File: src/rtl/key_debounce_pkg.sv
// key_debounce_pkg
//   Board timing constants shared by the key conditioning path, plus the
//   helper that turns a debounce time into a clock-cycle count.
//   Contents:
//     CLK_HZ                   board clock frequency (CLOCK_50)
//     DEBOUNCE_MS              debounce window in milliseconds
//     debounce_cycles()        cycles for a window of ms milliseconds
//     DEBOUNCE_CYCLES_DFLT     default cycle count derived from the above
package key_debounce_pkg;

  localparam int CLK_HZ      = 32'd50_000_000;
  localparam int DEBOUNCE_MS = 32'd10;

  // Cycle count for a debounce window; divide first so the product never overflows.
  function automatic int debounce_cycles(input int clk_hz, input int ms);
    return (clk_hz / 32'd1000) * ms;
  endfunction

  localparam int DEBOUNCE_CYCLES_DFLT = debounce_cycles(CLK_HZ, DEBOUNCE_MS);

endpackage

File: src/rtl/key_debounce_if.sv
// key_debounce_if
//   Bundles the raw key pins and the conditioned key outputs.
//   Signals (all N_KEYS wide):
//     key_n        raw pins, active-low, asynchronous to clk
//     key_level    debounced level, active-high
//     key_press    1-cycle strobe on accepted press
//     key_release  1-cycle strobe on accepted release
//   Modports:
//     master  the pin side / consumer: drives key_n, observes the outputs
//     slave   the debouncer: reads key_n, drives the outputs
interface key_debounce_if #(
  parameter int N_KEYS = 4
);

  logic [N_KEYS-1:0] key_n;
  logic [N_KEYS-1:0] key_level;
  logic [N_KEYS-1:0] key_press;
  logic [N_KEYS-1:0] key_release;

  modport master (
    output key_n,
    input  key_level,
    input  key_press,
    input  key_release
  );

  modport slave (
    input  key_n,
    output key_level,
    output key_press,
    output key_release
  );

endinterface

File: src/rtl/key_debounce_ch.sv
// key_debounce_ch
//   One key channel: synchronizer chain, stability counter, debounced level
//   and press/release strobes. All outputs are registered.
//   Ports:
//     clk          system clock
//     reset        synchronous, active-high
//     key_n        raw pin, active-low, asynchronous
//     key_level    debounced level, active-high
//     key_press    1-cycle strobe when the level is accepted as 1
//     key_release  1-cycle strobe when the level is accepted as 0
module key_debounce_ch #(
  parameter int SYNC_STAGES     = 2,
  parameter int DEBOUNCE_CYCLES = 500_000
) (
  input  logic clk,
  input  logic reset,
  input  logic key_n,
  output logic key_level,
  output logic key_press,
  output logic key_release
);

  localparam int CNT_W = $clog2(DEBOUNCE_CYCLES + 1);
  localparam logic [CNT_W-1:0] CNT_LAST = CNT_W'(DEBOUNCE_CYCLES - 1);

  logic [SYNC_STAGES-1:0] sync_r;
  logic [CNT_W-1:0]       cnt_r;
  logic                   level_r;
  logic                   press_r;
  logic                   release_r;
  logic                   pressed_s;

  // Last synchronizer stage, inverted so 1 means pressed.
  assign pressed_s = ~sync_r[SYNC_STAGES-1];

  // Synchronize the pin and accept a new level once it has held long enough.
  always_ff @(posedge clk) begin
    if (reset) begin
      sync_r    <= '1;
      cnt_r     <= '0;
      level_r   <= 1'b0;
      press_r   <= 1'b0;
      release_r <= 1'b0;
    end else begin
      sync_r    <= {sync_r[SYNC_STAGES-2:0], key_n};
      press_r   <= 1'b0;
      release_r <= 1'b0;
      if (pressed_s == level_r) begin
        // Back at the accepted level: any partial count is a bounce.
        cnt_r <= '0;
      end else if (cnt_r == CNT_LAST) begin
        // Cleared on acceptance, so the counter never needs to saturate.
        level_r   <= pressed_s;
        cnt_r     <= '0;
        press_r   <= pressed_s;
        release_r <= ~pressed_s;
      end else begin
        cnt_r <= cnt_r + 1'b1;
      end
    end
  end

  assign key_level   = level_r;
  assign key_press   = press_r;
  assign key_release = release_r;

endmodule

File: src/rtl/key_debounce.sv
// key_debounce
//   Conditions the raw, bouncy, active-low push-buttons for the control path.
//   One independent key_debounce_ch per key; simultaneous events on several
//   keys yield simultaneous strobes.
//   Ports:
//     clk    system clock (CLOCK_50)
//     reset  synchronous, active-high
//     keys   key_debounce_if slave: key_n in; key_level, key_press,
//            key_release out. The interface N_KEYS must equal N_KEYS here.
//   Parameters:
//     N_KEYS           number of key channels
//     SYNC_STAGES      synchronizer depth, at least 2
//     DEBOUNCE_CYCLES  cycles a new level must hold before acceptance, at least 1
module key_debounce
  import key_debounce_pkg::*;
#(
  parameter int N_KEYS          = 4,
  parameter int SYNC_STAGES     = 2,
  parameter int DEBOUNCE_CYCLES = DEBOUNCE_CYCLES_DFLT
) (
  input logic           clk,
  input logic           reset,
  key_debounce_if.slave keys
);

  logic [N_KEYS-1:0] level_s;
  logic [N_KEYS-1:0] press_s;
  logic [N_KEYS-1:0] release_s;

  for (genvar i = 0; i < N_KEYS; i++) begin : g_ch
    key_debounce_ch #(
      .SYNC_STAGES     (SYNC_STAGES),
      .DEBOUNCE_CYCLES (DEBOUNCE_CYCLES)
    ) u_ch (
      .clk         (clk),
      .reset       (reset),
      .key_n       (keys.key_n[i]),
      .key_level   (level_s[i]),
      .key_press   (press_s[i]),
      .key_release (release_s[i])
    );
  end

  assign keys.key_level   = level_s;
  assign keys.key_press   = press_s;
  assign keys.key_release = release_s;

endmodule

File: src/flat_wrapper.sv
// flat-port wrapper written by rule: the top's interface ports become plain ports
module key_debounce_flat import key_debounce_pkg::*;
#(
  parameter int N_KEYS          = 4,
  parameter int SYNC_STAGES     = 2,
  parameter int DEBOUNCE_CYCLES = DEBOUNCE_CYCLES_DFLT
)
  (clk, reset, keys_key_n, keys_key_level, keys_key_press, keys_key_release);
  key_debounce_if #(.N_KEYS(N_KEYS)) keys_i ();
  input logic clk;
  input logic reset;
  input wire logic [$bits(keys_i.key_n)-1:0] keys_key_n;
  output wire logic [$bits(keys_i.key_level)-1:0] keys_key_level;
  output wire logic [$bits(keys_i.key_press)-1:0] keys_key_press;
  output wire logic [$bits(keys_i.key_release)-1:0] keys_key_release;
  assign keys_i.key_n = keys_key_n;
  assign keys_key_level = keys_i.key_level;
  assign keys_key_press = keys_i.key_press;
  assign keys_key_release = keys_i.key_release;
  key_debounce #(.N_KEYS(N_KEYS), .SYNC_STAGES(SYNC_STAGES), .DEBOUNCE_CYCLES(DEBOUNCE_CYCLES)) u_core (.clk(clk), .reset(reset), .keys(keys_i));
endmodule
File: config.mk
export PLATFORM = asap7
export DESIGN_NAME = key_debounce_flat
export DESIGN_NICKNAME = d
export VERILOG_FILES = /design/src/rtl/key_debounce_pkg.sv /design/src/rtl/key_debounce_if.sv /design/src/rtl/key_debounce_ch.sv /design/src/rtl/key_debounce.sv /design/src/flat_wrapper.sv
export SDC_FILE = /design/constraint.sdc
export NUM_CORES = 1
export LEC_CHECK = 0
export BUFFER_PORTS_ARGS = -buffer_cell BUFx2_ASAP7_75t_R
export CAP_MARGIN = 20
export CORE_UTILIZATION = 40
export CORNER = WC
export DETAILED_ROUTE_END_ITERATION = 6
export GPL_ROUTABILITY_DRIVEN = 0
export PLACE_DENSITY = 0.66
export SLEW_MARGIN = 15
export SYNTH_ARGS = -nofsm -noshare
export SYNTH_HDL_FRONTEND = slang
export SYNTH_SLANG_ARGS = --single-unit
File: constraint.sdc
# times in ps, capacitances in fF
create_clock -name clk -period 696 [get_ports clk]
set_input_delay 34.8 -clock clk [delete_from_list [all_inputs] [get_ports clk]]
set_output_delay 34.8 -clock clk [all_outputs]
set_load 2 [all_outputs]
==> impl_metrics.py, run 1 <==
metrics = {
    "clock_tree": {
        "cts_root_buffer": "BUFx4",
        "cts_setup_buffers": 0,
        "path_clk_slew_ps": 40,
        "cts_sinks": 96,
        "numCtsBuffers": 9,
        "cts_buffer_depth": 2,
        "cts_tree": "built",
        "holdBufCountCts": 12,
        "htreeDepth": 3,
        "cts.repair.resized": 0,
        "clkLatencyLatePin_ps": 94,
    },
    "yosys": {
        "yosysWarningCount": 1,
        "synthTopCellsByCount": "DFFHQNx1, AND3x1, NAND2x1, INVx1, OR3x1",
        "yosysTopAreaCell": "DFFHQNx1",
        "synth_ff_type": "DFFHQNx1",
        "yosysTopAreaCellShare": 0.4670,
        "async_flop_share": 0,
        "synthTopCellsByArea": "DFFHQNx1, AND3x1, NAND2x1",
        "syn_area_per_cell_sq_um": 0.1338,
        "yosysSeqAreaShare": 0.4670,
        "ys_types": 21,
        "synth_nets": 454,
        "syn_area_sq_um": 59.94,
        "syn_inst": 448,
        "yosysMostFrequentCell": "DFFHQNx1",
        "ys_ff_latch": 96,
    },
    "worst_setup_path": {
        "start_kind": "register",
        "cpMaxStageDelayCell": "OR5x1",
        "critPathMaxFanout": 14,
        "critPathArrivalTime_ps": 589,
        "max_stage_delay_ps": 109,
        "critical_path.startpoint": "u_core.g_ch[2].u_ch.cnt_r[0]",
        "crit_family": "simple AND/OR/NAND/NOR gates",
        "path_cells": "OR5x1 > OR2x2 > OR5x1 > AND2x4 > OA211x2",
        "required_ps": 787,
        "crit_type": "register to register",
        "end_kind": "register",
        "reg2reg_from": "u_core.g_ch[2].u_ch.cnt_r[0]",
        "path_buf_inv": 0,
        "cpMostUsedCell": "OR5x1",
    },
    "power": {
        "powerDensity_nw_per_um2": 3346,
        "seq_power_share": 0.598,
        "intPower_uw": 173.2,
        "p_sw_uw": 41.77,
        "switching_share": 0.1936,
        "pwr-share-comb": 0.021,
        "power_uw": 215.7,
        "ir_drop_mv": 1.049,
        "clkPwrFrac": 0.380,
        "p_leak_nw": 789.5,
    },
    "timing": {
        "finalHoldViolations": 0,
        "slew_headroom": 0.4499,
        "finalHoldWorstSlack_ps": 32.83,
        "tightest_slew_ps": 176.0,
        "fmax_mhz": 2011,
        "slew_viol_final": 0,
        "finalSetupViolCount": 0,
        "rsz0062_at_grt": "no",
        "post-route-min-period_ps": 497.2,
        "skew_ps": 6.909,
        "fin_crit_sh": 0.7144,
        "finalSetupTns_ps": 0,
    },
    "route": {
        "wl_m3_um": 397,
        "vias": 3573,
        "wirelength_um": 826,
        "drtIter0Drc": 90,
        "wl_m2_um": 371,
        "firstDrtPassIters": 3,
        "viasPerCell": 6.438,
        "dr_wl_m4_um": 34,
        "wl_per_cell_um": 1.488,
        "antenna_left": 0,
        "drc": 0,
    },
    "floorplan": {
        "fp.dieArea_sq_um": 202.8,
        "rows": 45,
        "fp.dieW_um": 14.24,
        "dieHeight_um": 14.24,
        "start_util": 0.4042,
        "ioPinCount": 18,
        "core_area_sq_um": 148.3,
    },
    "status": {
        "status": "finished, final reports clean",
    },
    "global_routing": {
        "gr-usage-all-layers": 0.05304,
        "grt_pass1_vias": 3329,
        "grt_pass1_wl_um": 1397,
        "grt-ovfl-total": 0,
        "grt_start_max_net_pins": 18,
    },
    "place": {
        "portBuffers": 17,
        "place_hpwl_um": 582.5,
    },
    "finish": {
        "fill_cells": 687,
        "drive_gt1_frac": 0.2301,
        "antenna_cells": 0,
        "area_growth_pct": 7.541,
        "nets": 467,
    },
    "worst_hold_path": {
        "hp-class": "input port to register",
        "hold_start": "reset",
    },
    "run": {
        "maxCapViolations": 0,
    },
}
[worst paths after layout]
kind         cells after the start  slack (ps)                       endpoint
max                              5         199  u_core.g_ch[2].u_ch.cnt_r[17]
min                              4          33  u_core.g_ch[3].u_ch.sync_r[0]
max reg2reg                      5         199  u_core.g_ch[2].u_ch.cnt_r[17]
min reg2reg                      1          69  u_core.g_ch[1].u_ch.sync_r[1]
[metrics by stage]
stage	std cells	instance area, sq um	util	setup WS, ps
6_report	555	64.46	0.4347	198.8
5_1_grt	555	64.46	0.4347	187.1
4_1_cts	554	64.39	0.4342	198.4
3_5_place_dp	527	61.50	0.4147	201.9
3_3_place_gp	527	61.50	0.4147	207.5
2_1_floorplan	448	59.94	-	223.9
[power by group through the flow]
stage | combinational (mW) | sequential [mW] | clock, mW
2_1_floorplan | 0.00310 | 0.134 | 0
4_1_cts | 0.00450 | 0.129 | 0.0837
3_5_place_dp | 0.00364 | 0.135 | 0
3_3_place_gp | 0.00360 | 0.135 | 0
5_1_grt | 0.00479 | 0.129 | 0.0878
6_report | 0.00457 | 0.129 | 0.0821
[cell type report]
cell class | count | area (sq um) | share of cell area
Tap cell | 90 | 2.624 | 0.04071
Inverter | 37 | 1.618 | 0.02511
Clock buffer | 15 | 2.012 | 0.03121
Sequential cell | 96 | 27.99 | 0.4343
Multi-Input combinational cell | 287 | 28.02 | 0.4347
Timing Repair Buffer | 30 | 2.187 | 0.03393
[placed cells by master (no fill, tap or decap), drive strengths merged]
cell / synthesis / final
XOR2: 10 / 10
AND4: 1 / 1
AND3: 72 / 72
OR3: 34 / 34
BUF: 28 / 45
AND5: 1 / 1
NAND2: 61 / 61
OA211: 6 / 6
NOR3: 1 / 1
OAI21: 14 / 14
INV: 37 / 37
NOR2: 3 / 3
XNOR2: 9 / 9
DFFHQN: 96 / 96
AND2: 15 / 15
OR5: 15 / 15
OR4: 23 / 23
OR2: 22 / 22
[cell families (layout without fill, tap and decap cells)]
kind of cell / Yosys count / in the layout / synth area share
compound gates: 20 / 20 / 0.03892
buf+inv: 65 / 82 / 0.06543
flops: 96 / 96 / 0.4670
xor+xnor: 19 / 19 / 0.05084
simple gates: 248 / 248 / 0.3778
[state kept, by name (all words and copies together) (netlist names)]
register / cells
u_core.g_ch.u_ch.cnt_r: 76
u_core.g_ch.u_ch.key_level: 4
u_core.g_ch.u_ch.key_press: 4
u_core.g_ch.u_ch.key_release: 4
u_core.g_ch.u_ch.sync_r: 8
[worst reg2reg max path, delay by kind of cell, from the launching register on]
family          cells  stage delay, ps
compound gates      1              64
flops               1             107
simple gates        4             326
[layer usage]
layer  global-route usage  share of wire  vias up
M1                      -              -     1536
M2                 0.1204           0.45     1942
M3                 0.1016           0.48       75
M4                0.01757          0.041       20
M5                0.02040          0.025        0
M6                      0              0        0
M7                      0              0        -
(Power assumes the default switching activity.)
==> inputs of run 2 (changes only) <==
==> constraint.sdc (replaced) <==
# times in ps, capacitances in fF
create_clock -name clk -period 470 [get_ports clk]
set_input_delay 23.5 -clock clk [delete_from_list [all_inputs] [get_ports clk]]
set_output_delay 23.5 -clock clk [all_outputs]
set_load 2 [all_outputs]
==> impl_metrics.py, run 2 (synthesis results as in run 1) <==
metrics = {
    "status": {
        "status": "finished, final reports clean",
    },
    "floorplan": {
        "ioPinCount": 18,
        "rows": 45,
        "fp.dieW_um": 14.24,
        "start_util": 0.4042,
        "core_area_sq_um": 148.3,
        "fp.dieArea_sq_um": 202.8,
        "dieHeight_um": 14.24,
    },
    "timing": {
        "rsz0062_at_grt": "no",
        "setup_ws_ps": 11.90,
        "slew_viol_final": 0,
        "tightest_slew_ps": 175.3,
        "post-route-min-period_ps": 458.1,
        "fin_crit_sh": 0.9747,
        "fmax_mhz": 2183,
        "skew_ps": 8.572,
        "finalHoldViolations": 0,
        "slew_headroom": 0.4522,
        "finalSetupViolCount": 0,
    },
    "place": {
        "detailedPlace.worstSlack_ps": 1.278,
        "place_hpwl_um": 641.9,
        "portBuffers": 17,
        "postPlaceCellArea_sq_um": 64.12,
    },
    "route": {
        "viasPerCell": 6.213,
        "antenna_left": 0,
        "drc": 0,
        "drtIter0Drc": 67,
        "vias": 3703,
        "wl_per_cell_um": 1.492,
        "wirelength_um": 889,
        "firstDrtPassIters": 4,
    },
    "power": {
        "switching_share": 0.2085,
        "p_sw_uw": 68.99,
        "powerDensity_nw_per_um2": 4889,
        "p_leak_nw": 857.1,
        "ir_drop_mv": 1.368,
        "pwr-share-comb": 0.022,
        "clkPwrFrac": 0.403,
        "intPower_uw": 261.0,
        "seq_power_share": 0.576,
    },
    "global_routing": {
        "grt_start_max_net_pins": 18,
        "grt_pass1_wl_um": 1556,
        "gr-usage-all-layers": 0.05879,
        "grt-ovfl-total": 0,
        "grt_pass1_vias": 3744,
    },
    "finish": {
        "largest_reg_flops": 76,
        "final_common_cell": "DFFHQNx1",
        "area_growth_pct": 12.89,
        "post-route-cell-area_sq_um": 67.67,
        "nets": 507,
        "reg.largest.list": "u_core.g_ch.u_ch.cnt_r (76), u_core.g_ch.u_ch.sync_r (8)",
        "top_register": "u_core.g_ch.u_ch.cnt_r",
        "layout_common_cells": "DFFHQNx1, AND3x1, BUFx2, NAND2x1, INVx1",
        "antenna_cells": 0,
        "drive_gt1_frac": 0.2945,
        "fill_cells": 698,
    },
    "run": {
        "maxCapViolations": 0,
    },
    "clock_tree": {
        "path_clk_slew_ps": 46,
        "numCtsBuffers": 9,
        "cts_buffer_depth": 2,
        "cts_root_buffer": "BUFx4",
        "cts_tree": "built",
        "cts_sinks": 96,
        "clkLatencyLatePin_ps": 98,
        "htreeDepth": 3,
    },
    "worst_setup_path": {
        "crit_type": "register to register",
        "critPathArrivalTime_ps": 551,
        "required_ps": 563,
        "start_kind": "register",
        "path_cells": "OR5x1 > OR2x2 > OR5x2 > AND2x4 > OA211x2",
        "cpMaxStageDelayCell": "OR5x2",
        "critPathMaxFanout": 14,
        "end_kind": "register",
        "max_stage_delay_ps": 103,
    },
    "worst_hold_path": {
        "hp-class": "input port to register",
    },
}
==> run 2: cell count changes in the layout (fill, tap and decap cells not counted), sizes merged <==
cell	before	now
BUF	45	83
INV	37	40
==> run 2: worst paths after layout <==
| kind | end | depth (start not counted) | slack (ps) | startpoint |
|---|---|---|---|---|
| worst min register to register | u_core.g_ch[1].u_ch.sync_r[1] | 1 | 67 | u_core.g_ch[1].u_ch.sync_r[0] |
| worst max register to register | u_core.g_ch[2].u_ch.cnt_r[17] | 5 | 12 | u_core.g_ch[2].u_ch.cnt_r[1] |
| worst min-delay path | u_core.g_ch[0].u_ch.sync_r[0] | 4 | 19 | reset |
| worst max-delay path | u_core.g_ch[2].u_ch.cnt_r[17] | 5 | 12 | u_core.g_ch[2].u_ch.cnt_r[1] |
==> run 2: layer usage <==
metal  up-vias  global-route usage  routed length (um)
M4          22             0.01558                  40
M2        1967              0.1293                 383
M5           0             0.02477                  26
M7           -                   0                   0
M3          97              0.1173                 440
M1        1617                   -                   -
M6           0                   0                   0
==> run 2: critical path, delay by kind of cell (launching register included) <==
| family | cells | cell delay (ps) |
|---|---|---|
| AOI/OAI and AO/OA | 1 | 62 |
| DFF | 1 | 88 |
| and+or+nand+nor | 4 | 300 |
==> run 2: cell type report <==
class                           count  area [sq um]  area share
Tap cell                           90         2.624     0.03878
Timing Repair Buffer               70         5.118     0.07563
Multi-Input combinational cell    287         28.04      0.4143
Sequential cell                    96         27.99      0.4137
Clock inverter                      3        0.3062    0.004525
Inverter                           37         1.618     0.02392
Clock buffer                       13         1.968     0.02909
==> run 2: through the flow <==
step	TNS [ps]	power, mW	utilization	instances	hold slack [ps]
4_1_cts	0	0.3324	0.4543	592	15.44
5_1_grt	0	0.3389	0.4563	596	12.25
3_5_place_dp	0	0.2046	0.4324	563	65.27
2_1_floorplan	-2.066	0.2033	-	448	39.86
3_3_place_gp	0	0.2046	0.4324	563	65.03
6_report	0	0.3308	0.4563	596	19.31
==> run 2: repair_timing <==
item	4_1_cts	5_1_grt
hold endpoints to repair	7	0
gates resized for setup	1	0
pin swaps	1	2
hold buffers	13	0
endpoints found under the setup margin	1	1
setup buffers	0	4
==> run 2: power by group through the flow <==
stage / clock (mW) / combinational [mW] / sequential, mW
floorplan: 0 / 0.00434 / 0.199
global route: 0.141 / 0.00761 / 0.190
CTS: 0.135 / 0.00719 / 0.191
finish: 0.133 / 0.00718 / 0.190
detailed placement: 0 / 0.00581 / 0.199
global placement: 0 / 0.00574 / 0.199
==> inputs of run 3 (changes only) <==
==> constraint.sdc (replaced) <==
# times in ps, capacitances in fF
create_clock -name clk -period 470 [get_ports clk]
set_input_delay 47 -clock clk [delete_from_list [all_inputs] [get_ports clk]]
set_output_delay 47 -clock clk [all_outputs]
set_load 2 [all_outputs]
==> impl_metrics.py, run 3 (synthesis results as in run 1) <==
metrics = {
    "floorplan": {
        "fp.dieArea_sq_um": 202.8,
        "rows": 45,
        "fp.dieW_um": 14.24,
        "core_area_sq_um": 148.3,
        "dieHeight_um": 14.24,
        "ioPinCount": 18,
        "start_util": 0.4042,
    },
    "route": {
        "antenna_left": 0,
        "wirelength_um": 862,
        "viasPerCell": 6.235,
        "firstDrtPassIters": 3,
        "drtIter0Drc": 33,
        "wl_per_cell_um": 1.466,
        "drc": 0,
        "vias": 3666,
    },
    "timing": {
        "fmax_mhz": 2243,
        "finalHoldViolations": 0,
        "slew_viol_final": 0,
        "slew_headroom": 0.4389,
        "rsz0062_at_grt": "no",
        "skew_ps": 6.842,
        "finalHoldWorstSlack_ps": 7.601,
        "finalSetupViolCount": 0,
        "tightest_slew_ps": 179.5,
        "post-route-min-period_ps": 445.9,
        "setup_ws_ps": 24.08,
        "finalSetupTns_ps": 0,
        "fin_crit_sh": 0.9488,
    },
    "clock_tree": {
        "clkLatencyLatePin_ps": 95,
        "cts_sinks": 96,
        "path_clk_slew_ps": 40,
        "cts.repair.resized": 0,
        "cts_buffer_depth": 2,
        "htreeDepth": 3,
        "cts_root_buffer": "BUFx4",
        "cts_tree": "built",
        "numCtsBuffers": 9,
    },
    "worst_setup_path": {
        "end_kind": "register",
        "max_stage_delay_ps": 88,
        "critPathArrivalTime_ps": 522,
        "path_cells": "OR5x1 > OR5x1 > OR4x1 > XOR2x2 > AND2x2",
        "cpMaxStageDelayCell": "OR5x1",
        "required_ps": 546,
        "reg2regPathDepth": 5,
        "reg2reg_from": "u_core.g_ch[3].u_ch.cnt_r[8]",
        "critPathMaxFanout": 4,
        "cpMostUsedCell": "OR5x1",
        "reg2reg_slack_ps": 24,
        "crit_type": "register to register",
        "r2r-end": "u_core.g_ch[3].u_ch.cnt_r[17]",
        "start_kind": "register",
    },
    "power": {
        "p_leak_nw": 828.7,
        "ir_drop_mv": 1.253,
        "power_uw": 297.3,
        "powerDensity_nw_per_um2": 4480,
    },
    "status": {
        "status": "finished, final reports clean",
    },
    "worst_hold_path": {
        "hold_end": "u_core.g_ch[2].u_ch.sync_r[1]",
        "hp-class": "input port to register",
        "hold_start": "reset",
        "min_path_cells": 3,
    },
    "finish": {
        "nets": 499,
        "area_growth_pct": 10.70,
        "drive_gt1_frac": 0.2811,
        "instances_no_fill": 588,
        "antenna_cells": 0,
        "reg.largest.list": "u_core.g_ch.u_ch.cnt_r (76), u_core.g_ch.u_ch.sync_r (8)",
        "fill_cells": 750,
        "top_register": "u_core.g_ch.u_ch.cnt_r",
        "layout_common_cells": "DFFHQNx1, AND3x1, BUFx2, NAND2x1, INVx1",
        "largest_reg_flops": 76,
        "final_common_cell": "DFFHQNx1",
    },
    "run": {
        "maxCapViolations": 0,
    },
    "place": {
        "place_hpwl_um": 633.6,
        "dp_cells": 564,
        "detailedPlace.worstSlack_ps": 27.12,
        "portBuffers": 17,
    },
    "global_routing": {
        "grt-ovfl-total": 0,
        "gr-usage-all-layers": 0.05746,
        "grt_pass1_wl_um": 1505,
        "grt_pass1_vias": 3613,
        "grt_start_max_net_pins": 18,
    },
}
run 3: changes by cell type in the layout (fill, tap and decap cells not counted):
cell | before | now
INVx5 | 3 | 0
INVx3 | 0 | 2
OR5x1 | 14 | 15
BUFx10 | 3 | 0
OR5x2 | 1 | 0
BUFx4f | 0 | 3
BUFx2 | 69 | 63
BUFx24 | 1 | 0
run 3: critical path, delay by kind of cell, from the launching register on:
kind / cells / cell delay, ps
flops: 1 / 85
simple gates: 4 / 283
xor+xnor: 1 / 58
run 3: per-layer routing:
layer  vias to the layer above  track usage  wire (um)
M3                          82       0.1130        419
M1                        1601            -          -
M4                          17      0.02835         43
M6                           0            0          0
M5                           0      0.01436         16
M7                           -            0          0
M2                        1966       0.1252        383
run 3: worst max path at each step:
| stage | startpoint | to | slack, ps | depth (start not counted) |
|---|---|---|---|---|
| floorplan | u_core.g_ch[3].u_ch.cnt_r[0] | u_core.g_ch[3].u_ch.cnt_r[17] | -2 | 5 |
| global placement | u_core.g_ch[3].u_ch.cnt_r[8] | u_core.g_ch[3].u_ch.cnt_r[17] | 31 | 5 |
| detailed placement | u_core.g_ch[2].u_ch.cnt_r[3] | u_core.g_ch[2].u_ch.cnt_r[18] | 27 | 6 |
| CTS | u_core.g_ch[3].u_ch.cnt_r[8] | u_core.g_ch[3].u_ch.cnt_r[17] | 22 | 5 |
| global route | u_core.g_ch[3].u_ch.cnt_r[1] | u_core.g_ch[3].u_ch.cnt_r[17] | 9 | 6 |
| finish | u_core.g_ch[3].u_ch.cnt_r[8] | u_core.g_ch[3].u_ch.cnt_r[17] | 24 | 5 |
run 3: timing repair:
| action | CTS | global route |
|---|---|---|
| setup buffers | 0 | 0 |
| hold endpoints to repair | 4 | 0 |
| hold buffers | 8 | 0 |
run 3: cell type report:
class                      instances  area, sq um  area share
sequential                        96        27.99      0.4219
timing repair buffer              62        4.534     0.06834
clock inverter                     2       0.1458    0.002197
tap                               90        2.624     0.03955
clock buffer                      14        1.414     0.02131
multi-input combinational        287        28.02      0.4223
inverter                          37        1.618     0.02439
run 3: metrics by stage:
stage | util | instance area (sq um)
floorplan | - | 59.94
global placement | 0.4330 | 64.21
detailed placement | 0.4330 | 64.21
CTS | 0.4475 | 66.35
global route | 0.4475 | 66.35
finish | 0.4475 | 66.35
run 3: where the power goes:
group | switching (mW) | internal, mW
Combinational | 0.00297 | 0.00310
Sequential | 0.000676 | 0.190
Clock | 0.0593 | 0.0406
Total | 0.0629 | 0.233
